==> src/rtl/mole_round_ctrl_pkg.sv <==
// Shared definitions for the whack-a-mole round sequencer.
// Latency: n/a (constants and a pure combinational helper).
// Backpressure: n/a.
package mole_round_ctrl_pkg;

    // Sequencer states
    localparam logic [1:0] ST_IDLE = 2'd0;
    localparam logic [1:0] ST_ARM  = 2'd1;
    localparam logic [1:0] ST_WAIT = 2'd2;
    localparam logic [1:0] ST_DONE = 2'd3;

    // Galois taps for x^8+x^6+x^5+x^4+1 in right-shift form
    localparam logic [7:0] LFSR_TAPS         = 8'hB8;
    localparam logic [7:0] LFSR_SEED_DEFAULT = 8'hA5;

    // One step of the right-shifting Galois LFSR
    function automatic logic [7:0] lfsr_next(input logic [7:0] q);
        return {1'b0, q[7:1]} ^ (q[0] ? LFSR_TAPS : 8'h00);
    endfunction

endpackage

==> src/rtl/mole_round_ctrl_lfsr8.sv <==
// Free-running 8-bit Galois LFSR used as the mole picker's entropy source.
// Latency: new value every clock; q is the registered state.
// Backpressure: none, it never stalls.
module lfsr8
    import mole_round_ctrl_pkg::*;
#(
    parameter logic [7:0] SEED = LFSR_SEED_DEFAULT
) (
    input  logic       clk,
    input  logic       rst,
    output logic [7:0] q
);

    // Step every clock; a zero seed would lock up, so callers keep SEED nonzero
    always_ff @(posedge clk or posedge rst) begin
        if (rst) begin
            q <= SEED;
        end else begin
            q <= lfsr_next(q);
        end
    end

endmodule

==> src/rtl/mole_round_ctrl.sv <==
// Game-round sequencer: lights one mole per round, reloads the timer, scores hits.
// Latency: start -> ARM (mole + tmr_load) next cycle; hit/timeout -> next ARM or DONE next cycle.
// Backpressure: none; start is dropped outside IDLE/DONE, non-matching hits are dropped.
module mole_round_ctrl
    import mole_round_ctrl_pkg::*;
#(
    parameter int         NUM_MOLES  = 4,
    parameter int         NUM_ROUNDS = 8,
    parameter int         SCORE_W    = 8,
    parameter logic [7:0] LFSR_SEED  = LFSR_SEED_DEFAULT
) (
    input  logic                 clk,
    input  logic                 rst,
    input  logic                 start,
    input  logic [NUM_MOLES-1:0] hit,
    input  logic                 tmr_running,
    input  logic                 tmr_timeout,
    output logic                 tmr_load,
    output logic [NUM_MOLES-1:0] mole,
    output logic [SCORE_W-1:0]   score,
    output logic [3:0]           round,
    output logic                 game_over
);

    localparam int                   IDX_W      = $clog2(NUM_MOLES);
    localparam logic [3:0]           LAST_ROUND = 4'(NUM_ROUNDS);
    localparam logic [SCORE_W-1:0]   SCORE_MAX  = '1;
    localparam logic [NUM_MOLES-1:0] ONE        = NUM_MOLES'(1);

    logic [1:0]         state;
    logic [7:0]         lfsr_q;
    logic [IDX_W-1:0]   raw_idx;
    logic [IDX_W-1:0]   next_idx;
    logic [IDX_W-1:0]   prev_idx;
    logic [SCORE_W-1:0] score_inc;
    logic               hit_ok;

    // The timer's running flag is informational only, and only the low
    // LFSR bits feed the picker; fold them here so they are visibly consumed.
    logic unused_ok;
    assign unused_ok = &{1'b0, tmr_running, lfsr_q[7:IDX_W]};

    lfsr8 #(
        .SEED (LFSR_SEED)
    ) u_lfsr (
        .clk (clk),
        .rst (rst),
        .q   (lfsr_q)
    );

    assign raw_idx   = lfsr_q[IDX_W-1:0];
    assign hit_ok    = |(hit & mole);
    assign score_inc = (score == SCORE_MAX) ? score : score + 1'b1;

    // Bump the pick by one when it would repeat the last round's mole;
    // NUM_MOLES is a power of two so the add wraps naturally.
    always_comb begin
        next_idx = raw_idx;
        if (raw_idx == prev_idx) begin
            next_idx = raw_idx + 1'b1;
        end
    end

    // Round sequencer: all outputs are registered here
    always_ff @(posedge clk or posedge rst) begin
        if (rst) begin
            state     <= ST_IDLE;
            mole      <= '0;
            score     <= '0;
            round     <= '0;
            tmr_load  <= 1'b0;
            game_over <= 1'b0;
            prev_idx  <= '0;
        end else begin
            tmr_load <= 1'b0;
            case (state)
                ST_IDLE, ST_DONE: begin
                    // First round of a game has no previous mole to avoid
                    if (start) begin
                        state     <= ST_ARM;
                        mole      <= ONE << raw_idx;
                        prev_idx  <= raw_idx;
                        score     <= '0;
                        round     <= 4'd1;
                        tmr_load  <= 1'b1;
                        game_over <= 1'b0;
                    end
                end
                ST_ARM: begin
                    // Timer reloads at the end of this cycle; any timeout
                    // seen now is stale from the previous round.
                    state <= ST_WAIT;
                end
                ST_WAIT: begin
                    // A matching hit beats a simultaneous timeout
                    if (hit_ok || tmr_timeout) begin
                        if (hit_ok) begin
                            score <= score_inc;
                        end
                        if (round == LAST_ROUND) begin
                            state     <= ST_DONE;
                            mole      <= '0;
                            game_over <= 1'b1;
                        end else begin
                            state    <= ST_ARM;
                            round    <= round + 4'd1;
                            mole     <= ONE << next_idx;
                            prev_idx <= next_idx;
                            tmr_load <= 1'b1;
                        end
                    end
                end
                default: begin
                    state <= ST_IDLE;
                end
            endcase
        end
    end

endmodule

==> config.mk <==
export PLATFORM = asap7
export DESIGN_NAME = mole_round_ctrl
export DESIGN_NICKNAME = d
export VERILOG_FILES = /design/src/rtl/mole_round_ctrl_pkg.sv /design/src/rtl/mole_round_ctrl_lfsr8.sv /design/src/rtl/mole_round_ctrl.sv
export SDC_FILE = /design/constraint.sdc
export NUM_CORES = 1
export LEC_CHECK = 0
export ABC_AREA = 1
export ABC_CLOCK_PERIOD_IN_PS = 420
export BUFFER_PORTS_ARGS = -buffer_cell BUFx3_ASAP7_75t_R
export CAP_MARGIN = 5
export CELL_PAD_IN_SITES_DETAIL_PLACEMENT = 1
export CELL_PAD_IN_SITES_GLOBAL_PLACEMENT = 1
export CORE_MARGIN = 1.2
export CORE_UTILIZATION = 47
export CORNER = WC
export CTS_CLUSTER_SIZE = 8
export DETAILED_ROUTE_END_ITERATION = 6
export HOLD_SLACK_MARGIN = 15.0
export PLACE_DENSITY = 0.87
export SYNTH_ARGS = -nofsm -noshare
export SYNTH_HDL_FRONTEND = slang
export SYNTH_HIERARCHICAL = 1
export SYNTH_MINIMUM_KEEP_SIZE = 0
export SYNTH_SLANG_ARGS = --single-unit
export TNS_END_PERCENT = 20
==> constraint.sdc <==
# times in ps, capacitances in fF
create_clock -name clk -period 420 [get_ports clk]
set_input_delay 84 -clock clk [delete_from_list [all_inputs] [get_ports clk]]
set_output_delay 84 -clock clk [all_outputs]
set_load 1 [all_outputs]
==> metrics.md, run 1 <==
| Metric | Value |
|---|---|
| Setup TNS | `0 ps` |
| Hpwl dp | `406.9 um` |
| Rel. slew slack | `59.96%` |
| Worst reg-to-reg path cell count | `8` |
| Via-to-Cell Ratio | `5.884` |
| Remaining DRCs | `0` |
| Synth Instances | `213` |
| Maxcap violations | `0` |
| Final WS setup | `11.68 ps` |
| Pre-CTS WS | `-23.09 ps` |
| Global-route wire length before repair | `904 um` |
| Hold Buf Count CTS | `0` |
| Share of cells above drive strength 1 | `26.74%` |
| Synthesized area | `29.04 um2` |
| Max H-tree Level | `2` |
| Die height | `10.26 um` |
| Clock root buffer master | `BUFx2` |
| Overflow after GRT | `0` |
| Worst path most repeated cell | `OAI21x1` |
| Reg clk slew, reported paths | `46 ps` |
| ANT nets after route | `0` |
| Outcome | `finished clean` |
| Hold Crit Class | `primary input to asynchronous set/reset pin` |
| Critical R2R Capture | `prev_idx[0]` |
| Synth Area per Inst | `0.1364 um2` |
| Power Total | `289.8 uW` |
| Site Rows | `28` |
| Clock tree buffer depth | `2` |
| WL final | `536 um` |
| Iter 0 DRT Violations | `44` |
| Worst-path fanout max | `13` |
| Setup CP Type | `flip-flop to flip-flop` |
| WL per Instance | `1.558 um` |
| Required time of the critical path | `464 ps` |
| Largest net degree at the start of global routing | `17` |
| Layout area overhead | `23.45%` |
| Input/output buffers | `25` |
| Max-slew violations | `0` |
| Crit path buffers/inverters | `2` |
| Worst slew pin tran | `128.1 ps` |
| Final number of hold-violating endpoints | `0` |
| TritonCTS clock tree | `built` |
| Crit start category | `flip-flop` |
| Power Density | `8083 mW/mm2` |
| Aggregate global-route resource usage | `6.449%` |
| Largest delay contributor family on the critical path | `simple AND/OR/NAND/NOR gates` |
| Initial Util | `49.40%` |
| Num ports | `27` |
| Fill count | `451` |
| Worst Skew | `8.257 ps` |
| Total number of vias | `2024` |
| Cts bufs inserted | `5` |
| Min Tclk post-route | `408.3 ps` |
| Die X | `10.26 um` |
| Setup crit end kind | `flip-flop` |
| Min Hold Slack | `27.83 ps` |
| Clk sinks | `30` |
| Crit-path cells | `BUFx3 -> NAND2x1 -> NAND3x1 -> INVx1 -> AOI21x1 -> NAND2x2 -> OAI21x1 -> OAI21x1` |
| Slowest cell on crit path | `DFFASRHQNx1` |
| Core region area | `58.79 um2` |
| Initial DRT Pass Iterations | `3` |
| Clk Latency, worst-skew pair | `75 ps` |
| DIE AREA | `105.3 um2` |
| YS warnings | `33` |
| R2r startpoint | `state[1]` |
| Period Utilization, post-route | `97.22%` |
| Final #Nets | `297` |
| Fin util | `60.99%` |
| Max rail drop VDD | `2.422 mV` |
| Static Leak | `0.3745 uW` |
| Vias in the first global route | `2004` |
| CP max stage delay | `107 ps` |
| Gpl congestion | `0.5381` |
| Final setup vio count | `0` |
| Reg2Reg Setup Slack | `12 ps` |
| Max frequency | `2449 MHz` |
| Critical Path AT | `452 ps` |
| N_diodes | `0` |
==> how the worst max path moves through the flow <==
stage                              to  depth (start not counted)      from  slack (ps)
after detailed placement     score[7]                          7  state[1]         -23
after CTS                 prev_idx[1]                          9  state[1]          -9
after global placement       score[7]                          7  state[1]         -21
after floorplan           prev_idx[1]                          9  state[1]          20
after global routing         score[2]                          8  state[1]          -1
final                     prev_idx[0]                          8  state[1]          12
==> cell usage in the layout, fill, tap and decap left out, types with 2 or more instances in the layout <==
cell type and instances:
AND2x2 3, AND3x1 3, AO21x1 8, AOI21x1 10, AOI22x1 2, BUFx2 17
BUFx3 27, BUFx6f 7, DFFASRHQNx1 30, INVx1 36, INVx2 8, NAND2x1 23
NAND2x2 4, NAND3x1 13, NOR2x1 22, NOR2x2 2, NOR3x1 4, OA21x2 6
OAI21x1 23, OAI22x1 2, TIEHIx1 30, XOR2x1 3
==> where the power goes <==
part	total [uW]	switching (uW)	internal [uW]
registers	75.7	11.2	64.5
logic	179	105	73.9
clock network	34.8	21.7	13.1
==> per-stage QoR <==
stage,std cells,instance area (um2)
final,344,35.85
after global placement,328,34.23
after floorplan,241,30.27
after global routing,344,35.85
after detailed placement,328,34.23
after CTS,337,34.98
==> routing by layer <==
metal	track usage, %	vias up	wire length [um]
M7	0	-	0
M6	0	0	0
M5	1.889	0	15
M4	2.232	21	35
M3	13.19	82	272
M2	14.00	1143	212
M1	-	778	-
==> registers in the layout (all words and copies together), names as in the netlist <==
name and count:
game_over 1, mole 4, prev_idx 2, round 4, score 8, state 2, tmr_load 1, u_lfsr/q 8
==> area by class of cell <==
class	count	area, um2	share of cell area [%]
flip-flops and latches	30	11.37	31.72
well taps	56	1.633	4.555
clock buffers	7	0.5103	1.423
multi-input cells	131	14.68	40.95
repair buffers	45	4.228	11.79
tie cells	30	1.312	3.660
inverters	45	2.114	5.897
==> repair_timing <==
action                                  in CTS  in global routing
gates resized for setup                      1                  2
endpoints found under the setup margin      11                 19
pin swaps                                    0                  3
setup buffers                                2                  7
Power figures use the tool's default switching activity.
==> run 2: changes to the inputs <==
--- a/config.mk
+++ b/config.mk
@@ -12,12 +12,12 @@
 export CELL_PAD_IN_SITES_DETAIL_PLACEMENT = 1
 export CELL_PAD_IN_SITES_GLOBAL_PLACEMENT = 1
 export CORE_MARGIN = 1.2
-export CORE_UTILIZATION = 47
+export CORE_UTILIZATION = 40
 export CORNER = WC
 export CTS_CLUSTER_SIZE = 8
 export DETAILED_ROUTE_END_ITERATION = 6
 export HOLD_SLACK_MARGIN = 15.0
-export PLACE_DENSITY = 0.87
+export PLACE_DENSITY = 0.77
 export SYNTH_ARGS = -nofsm -noshare
 export SYNTH_HDL_FRONTEND = slang
 export SYNTH_HIERARCHICAL = 1
==> run 2 against run 1 <==
Against the previous run: die area is 13% higher; largest cell class unchanged; cell count is 1.7% higher; clock skew is 0.82 ps lower; sequential cell count stayed put.
==> metrics.md, run 2 (synthesis results as in run 1) <==
| Metric | Value |
|---|---|
| Crit-path cells | `BUFx3 -> NAND2x2 -> BUFx3 -> INVx1 -> OAI21x1 -> BUFx3 -> NAND3x1 -> NAND2x1` |
| Rel. slew slack | `51.66% (-8.3 points)` |
| Die height | `10.92 um (+6.4%)` |
| Clock root buffer master | `BUFx2` |
| Commonest non-fill, non-tap cells in the layout | `INVx1, BUFx3, DFFASRHQNx1, TIEHIx1` |
| Worst slew pin tran | `154.7 ps (+26.54 ps)` |
| Required time of the critical path | `467 ps (+3 ps)` |
| Design area | `35.82 um2 (about the same)` |
| Die X | `10.92 um (+6.4%)` |
| Clk sinks | `30 (unchanged)` |
| Static Leak | `0.3677 uW (-1.8%)` |
| Pre-CTS WS | `-5.219 ps (+17.87 ps)` |
| Initial DRT Pass Iterations | `4 (+1)` |
| Gpl congestion | `0.5428 (+0.87%)` |
| Max-slew violations | `0 (unchanged)` |
| Max H-tree Level | `2 (unchanged)` |
| Placed cell areas | `34.39 um2 (+0.47%)` |
| Site Rows | `31 (+11%)` |
| Critical Path AT | `448 ps (-4 ps)` |
| Power Density | `8020 mW/mm2 (-0.78%)` |
| Crit start category | `flip-flop` |
| Remaining DRCs | `0 (unchanged)` |
| Hold Crit Class | `primary input to asynchronous set/reset pin` |
| Maxcap violations | `0 (unchanged)` |
| Num ports | `27 (unchanged)` |
| Cts bufs inserted | `5 (unchanged)` |
| Slowest cell on crit path | `DFFASRHQNx1` |
| Clock tree buffer depth | `2 (unchanged)` |
| Reg clk slew, reported paths | `48 ps (+2 ps)` |
| CP max stage delay | `106 ps (about the same)` |
| Worst Skew | `7.436 ps (-0.8208 ps)` |
| Setup CP Type | `flip-flop to flip-flop` |
| Min Tclk post-route | `401.5 ps (-6.850 ps)` |
| Worst-path fanout max | `8 (-5)` |
| Aggregate global-route resource usage | `5.619% (-0.83 points)` |
| Clk Latency, worst-skew pair | `76 ps (about the same)` |
| Period Utilization, post-route | `95.59% (-1.6 points)` |
| Final setup vio count | `0 (unchanged)` |
| Top Registers | `score (8), u_lfsr/q (8)` |
| Most common cell after layout, fill and taps aside | `INVx1` |
| WL per Instance | `1.486 um (-4.6%)` |
| Global-route wire length before repair | `885 um (-2.1%)` |
| Via-to-Cell Ratio | `5.551 (-5.6%)` |
| Share of cells above drive strength 1 | `26.39% (-0.35 points)` |
| DIE AREA | `119.3 um2 (+13%)` |
| Iter 0 DRT Violations | `35 (-20%)` |
| Core region area | `70.96 um2 (+21%)` |
| N_diodes | `0 (unchanged)` |
| TritonCTS clock tree | `built` |
| Layout area overhead | `23.35% (about the same)` |
| Input/output buffers | `25 (unchanged)` |
| RSZ-0062 raised after global routing | `false` |
| Final WS setup | `18.54 ps (+6.850 ps)` |
| Overflow after GRT | `0 (unchanged)` |
| ANT nets after route | `0 (unchanged)` |
| WL final | `520 um (-3.0%)` |
| Final number of hold-violating endpoints | `0 (unchanged)` |
| Outcome | `finished clean` |
| Final #Nets | `296 (-0.34%)` |
| Setup crit end kind | `flip-flop` |
| Total number of vias | `1943 (-4.0%)` |
| Min Hold Slack | `23.90 ps (-3.926 ps)` |
| Hpwl dp | `407.8 um (+0.22%)` |
| Largest net degree at the start of global routing | `13 (-4)` |
| Vias in the first global route | `1938 (-3.3%)` |
| Max rail drop VDD | `2.447 mV (+1.0%)` |
| Worst path most repeated cell | `BUFx3` |
| Max frequency | `2491 MHz (+1.7%)` |
| Initial Util | `40.93% (-8.5 points)` |
run 2: changes by cell type in the layout (fill, tap and decap cells not counted), sizes merged:
| cell | change |
|---|---|
| BUF | -2 |
| INV | +2 |
run 2: power breakdown:
group | internal (uW) | leakage, uW | switching [uW]
registers | 64.5 | 0.0600 | 9.84
clock network | 17.4 | 0.0101 | 24.1
logic | 65.6 | 0.298 | 106
run 2: path summary, 6_finish.rpt:
path	startpoint	end	slack [ps]	cells after the start
worst max register to register	state[0]	score[0]	19	8
worst min-delay path	rst	u_lfsr/q[3]	24	2
min in group clk	u_lfsr/q[3]	u_lfsr/q[2]	63	1
max in group asynchronous	rst	round[1]	262	3
worst min register to register	u_lfsr/q[3]	u_lfsr/q[2]	63	1
worst max-delay path	state[0]	score[0]	19	8
run 2: metal layers:
metal | wire, um | vias to the layer above | track usage [%]
M7 | 0 | - | 0
M6 | 0 | 0 | 0
M5 | 18 | 0 | 1.850
M4 | 22 | 20 | 1.587
M3 | 267 | 50 | 11.59
M2 | 211 | 1097 | 12.31
M1 | - | 776 | -
run 2: through the flow:
stage	setup TNS, ps	cells	utilization (%)	power [uW]
floorplan	0	241	-	215.4
global placement	0	335	48.47	231.3
detailed placement	-20.68	335	48.47	233.7
CTS	0	346	49.89	283.6
global route	0	350	50.48	300.4
finish	0	350	50.48	287.3
run 2: critical path: cells and delay by family, from the launching register on:
family / cells / cell delay [ps]
buffers and inverters: 4 / 170
flip-flops: 1 / 106
AND/OR/NAND/NOR: 3 / 75
AO/OA/AOI/OAI: 1 / 20
run 2: layout make-up:
type	count	area, um2
Fill cell	512	35.14
Multi-Input combinational cell	131	14.68
Sequential cell	30	11.37
Timing Repair Buffer	44	3.878
Inverter	45	2.085
Tap cell	62	1.808
Tie cell	30	1.312
Clock buffer	6	0.5395
Clock inverter	2	0.1458
run 2: what timing repair did:
action	in CTS	in global routing
setup endpoints to repair	18	17
resized for setup	1	1
gates cloned	0	0
hold buffers	0	0
setup buffers	3	4
pin swaps	2	2
==> run 3: changes to the inputs <==
--- a/config.mk
+++ b/config.mk
@@ -5,7 +5,6 @@
 export SDC_FILE = /design/constraint.sdc
 export NUM_CORES = 1
 export LEC_CHECK = 0
-export ABC_AREA = 1
 export ABC_CLOCK_PERIOD_IN_PS = 420
 export BUFFER_PORTS_ARGS = -buffer_cell BUFx3_ASAP7_75t_R
 export CAP_MARGIN = 5
@@ -17,7 +16,7 @@
 export CTS_CLUSTER_SIZE = 8
 export DETAILED_ROUTE_END_ITERATION = 6
 export HOLD_SLACK_MARGIN = 15.0
-export PLACE_DENSITY = 0.77
+export PLACE_DENSITY = 0.78
 export SYNTH_ARGS = -nofsm -noshare
 export SYNTH_HDL_FRONTEND = slang
 export SYNTH_HIERARCHICAL = 1
==> run 3 against run 2 <==
Against the previous run: critical path depth stayed put; global-route usage grew 0.79 points; synthesized cell count is 18% lower; total power fell by 11%; cell area fell by 14%; combinational power is 16% lower; area after synthesis is 17% lower; die area decreased by 13%; critical path type unchanged; critical endpoint is now prev_idx[1]; largest power group unchanged; highest routed layer unchanged.
==> metrics.md, run 3 <==
| Metric | Value |
|---|---|
| Outcome | `finished clean` |
| Site Rows | `28 (-9.7%)` |
| Min Hold Slack | `28.28 ps (+4.378 ps)` |
| Final setup vio count | `0 (unchanged)` |
| Global-route wire length before repair | `820 um (-7.3%)` |
| Synth Area per Inst | `0.1389 um2 (+1.9%)` |
| Clk sinks | `30 (unchanged)` |
| Finished Layout Cells | `303 (-13%)` |
| WL per Instance | `1.640 um (+10%)` |
| Setup CP Type | `flip-flop to flip-flop` |
| Final number of hold-violating endpoints | `0 (unchanged)` |
| Max rail drop VDD | `1.700 mV (-31%)` |
| Total number of vias | `1802 (-7.3%)` |
| Clock tree buffer depth | `2 (unchanged)` |
| N_diodes | `0 (unchanged)` |
| Worst reg-to-reg path cell count | `8 (unchanged)` |
| Num ports | `27 (unchanged)` |
| Max-slew violations | `0 (unchanged)` |
| Period Utilization, post-route | `98.35% (+2.8 points)` |
| TritonCTS clock tree | `built` |
| ANT nets after route | `0 (unchanged)` |
| Rel. slew slack | `53.28% (+1.6 points)` |
| Clk Latency, worst-skew pair | `74 ps (-2 ps)` |
| Top Registers | `score (8), u_lfsr/q (8)` |
| Worst slew pin tran | `149.5 ps (-5.171 ps)` |
| DIE AREA | `103.5 um2 (-13%)` |
| Synthesized area | `24.17 um2 (-17%)` |
| Power Density | `8317 mW/mm2 (+3.7%)` |
| Hpwl dp | `381.5 um (-6.4%)` |
| R2r startpoint | `mole[0]` |
| Core region area | `58.38 um2 (-18%)` |
| Min Tclk post-route | `413.1 ps (+11.59 ps)` |
| Share of cells above drive strength 1 | `33.60% (+7.2 points)` |
| Critical path origin | `mole[0]` |
| Input/output buffers | `25 (unchanged)` |
| Reg2Reg Setup Slack | `7 ps (-12 ps)` |
| Required time of the critical path | `488 ps (+21 ps)` |
| Critical R2R Capture | `prev_idx[1]` |
| Setup crit end kind | `flip-flop` |
| Vias in the first global route | `1774 (-8.5%)` |
| Largest net degree at the start of global routing | `23 (+10)` |
| Initial Util | `41.41% (+0.48 points)` |
| Remaining DRCs | `0 (unchanged)` |
| Initial DRT Pass Iterations | `3 (-1)` |
| RSZ-0062 raised after global routing | `true` |
| Commonest non-fill, non-tap cells in the layout | `DFFASRHQNx1, TIEHIx1, INVx1, BUFx3` |
| Setup crit end | `prev_idx[1]` |
| Fin util | `52.70% (+2.2 points)` |
| Layout area overhead | `27.26%` |
| Synth Instances | `174 (-18%)` |
| Worst Skew | `6.967 ps (-0.4691 ps)` |
| Max H-tree Level | `2 (unchanged)` |
| Overflow after GRT | `0 (unchanged)` |
| Gpl congestion | `0.5415 (-0.24%)` |
| Static Leak | `0.3198 uW (-13%)` |
| Via-to-Cell Ratio | `5.947 (+7.1%)` |
| WL final | `497 um (-4.4%)` |
| Worst-path fanout max | `5 (-3)` |
| Die height | `10.17 um (-6.8%)` |
| Hold Crit Class | `primary input to asynchronous set/reset pin` |
| Maxcap violations | `0 (unchanged)` |
| Critical Path AT | `481 ps (+33 ps)` |
| Iter 0 DRT Violations | `35 (unchanged)` |
| Crit start category | `flip-flop` |
| Clock root buffer master | `BUFx2` |
| Max frequency | `2421 MHz (-2.8%)` |
| Aggregate global-route resource usage | `6.407% (+0.79 points)` |
| Reg clk slew, reported paths | `41 ps (-7 ps)` |
| Final #Nets | `257 (-13%)` |
| Die X | `10.17 um (-6.8%)` |
| Cts bufs inserted | `5 (unchanged)` |
| Number of placed cells counting well taps | `294 (-12%)` |
| YS warnings | `33 (unchanged)` |
## run 3: cell type report
class / count / area, um2
fill: 429 / 27.61
sequential: 30 / 11.37
multi-input combinational: 102 / 10.56
timing repair buffer: 46 / 3.747
tap: 56 / 1.633
inverter: 33 / 1.604
tie: 30 / 1.312
clock buffer: 6 / 0.5395
## run 3: stage by stage
step	power, uW	instance area, um2	worst slack [ps]	TNS [ps]
floorplan	182.3	25.40	2.192	0
global placement	215.5	29.98	4.693	0
detailed placement	217.7	29.98	1.458	0
CTS	255.7	30.60	0.3004	0
global route	268.9	30.76	-3.887	-7.371
finish	255.8	30.76	6.947	0
## run 3: how the worst min path moves through the flow
stage                             end  slack [ps]        start
final                     u_lfsr/q[1]          28          rst
after floorplan           u_lfsr/q[1]          67  u_lfsr/q[2]
after global placement    u_lfsr/q[2]          68  u_lfsr/q[3]
after CTS                 u_lfsr/q[1]          26          rst
after global routing      u_lfsr/q[1]          25          rst
after detailed placement  u_lfsr/q[2]          69  u_lfsr/q[3]
## run 3: repair_timing
| item | CTS | global route |
|---|---|---|
| setup endpoints to repair | 3 | 6 |
| pin swaps | 2 | 4 |
| setup buffers | 1 | 2 |
| gates resized for setup | 1 | 1 |
| hold buffers | 0 | 0 |
## run 3: per-layer routing
layer | vias to the layer above | part of all wire (%) | track usage (%) | routed length, um
M7 | - | 0 | 0 | 0
M6 | 0 | 0 | 0 | 0
M5 | 0 | 2.2 | 1.873 | 11
M4 | 18 | 7.2 | 2.163 | 36
M3 | 73 | 49 | 12.71 | 244
M2 | 1014 | 41 | 14.49 | 204
M1 | 697 | - | - | -
## run 3: worst max-delay path, cell delays in order, from the launching register on
cell         delay [ps]
DFFASRHQNx1         104
INVx3                16
AO22x2               45
OR4x2                86
AND2x4               45
NAND2x2              28
INVx4                19
OR2x2                36
OA21x2               26
## run 3: power by group
group	total [uW]	internal (uW)	switching (uW)
Clock	36.3	15.7	20.6
Sequential	74.7	64.7	9.96
Combinational	145	69.4	75.2
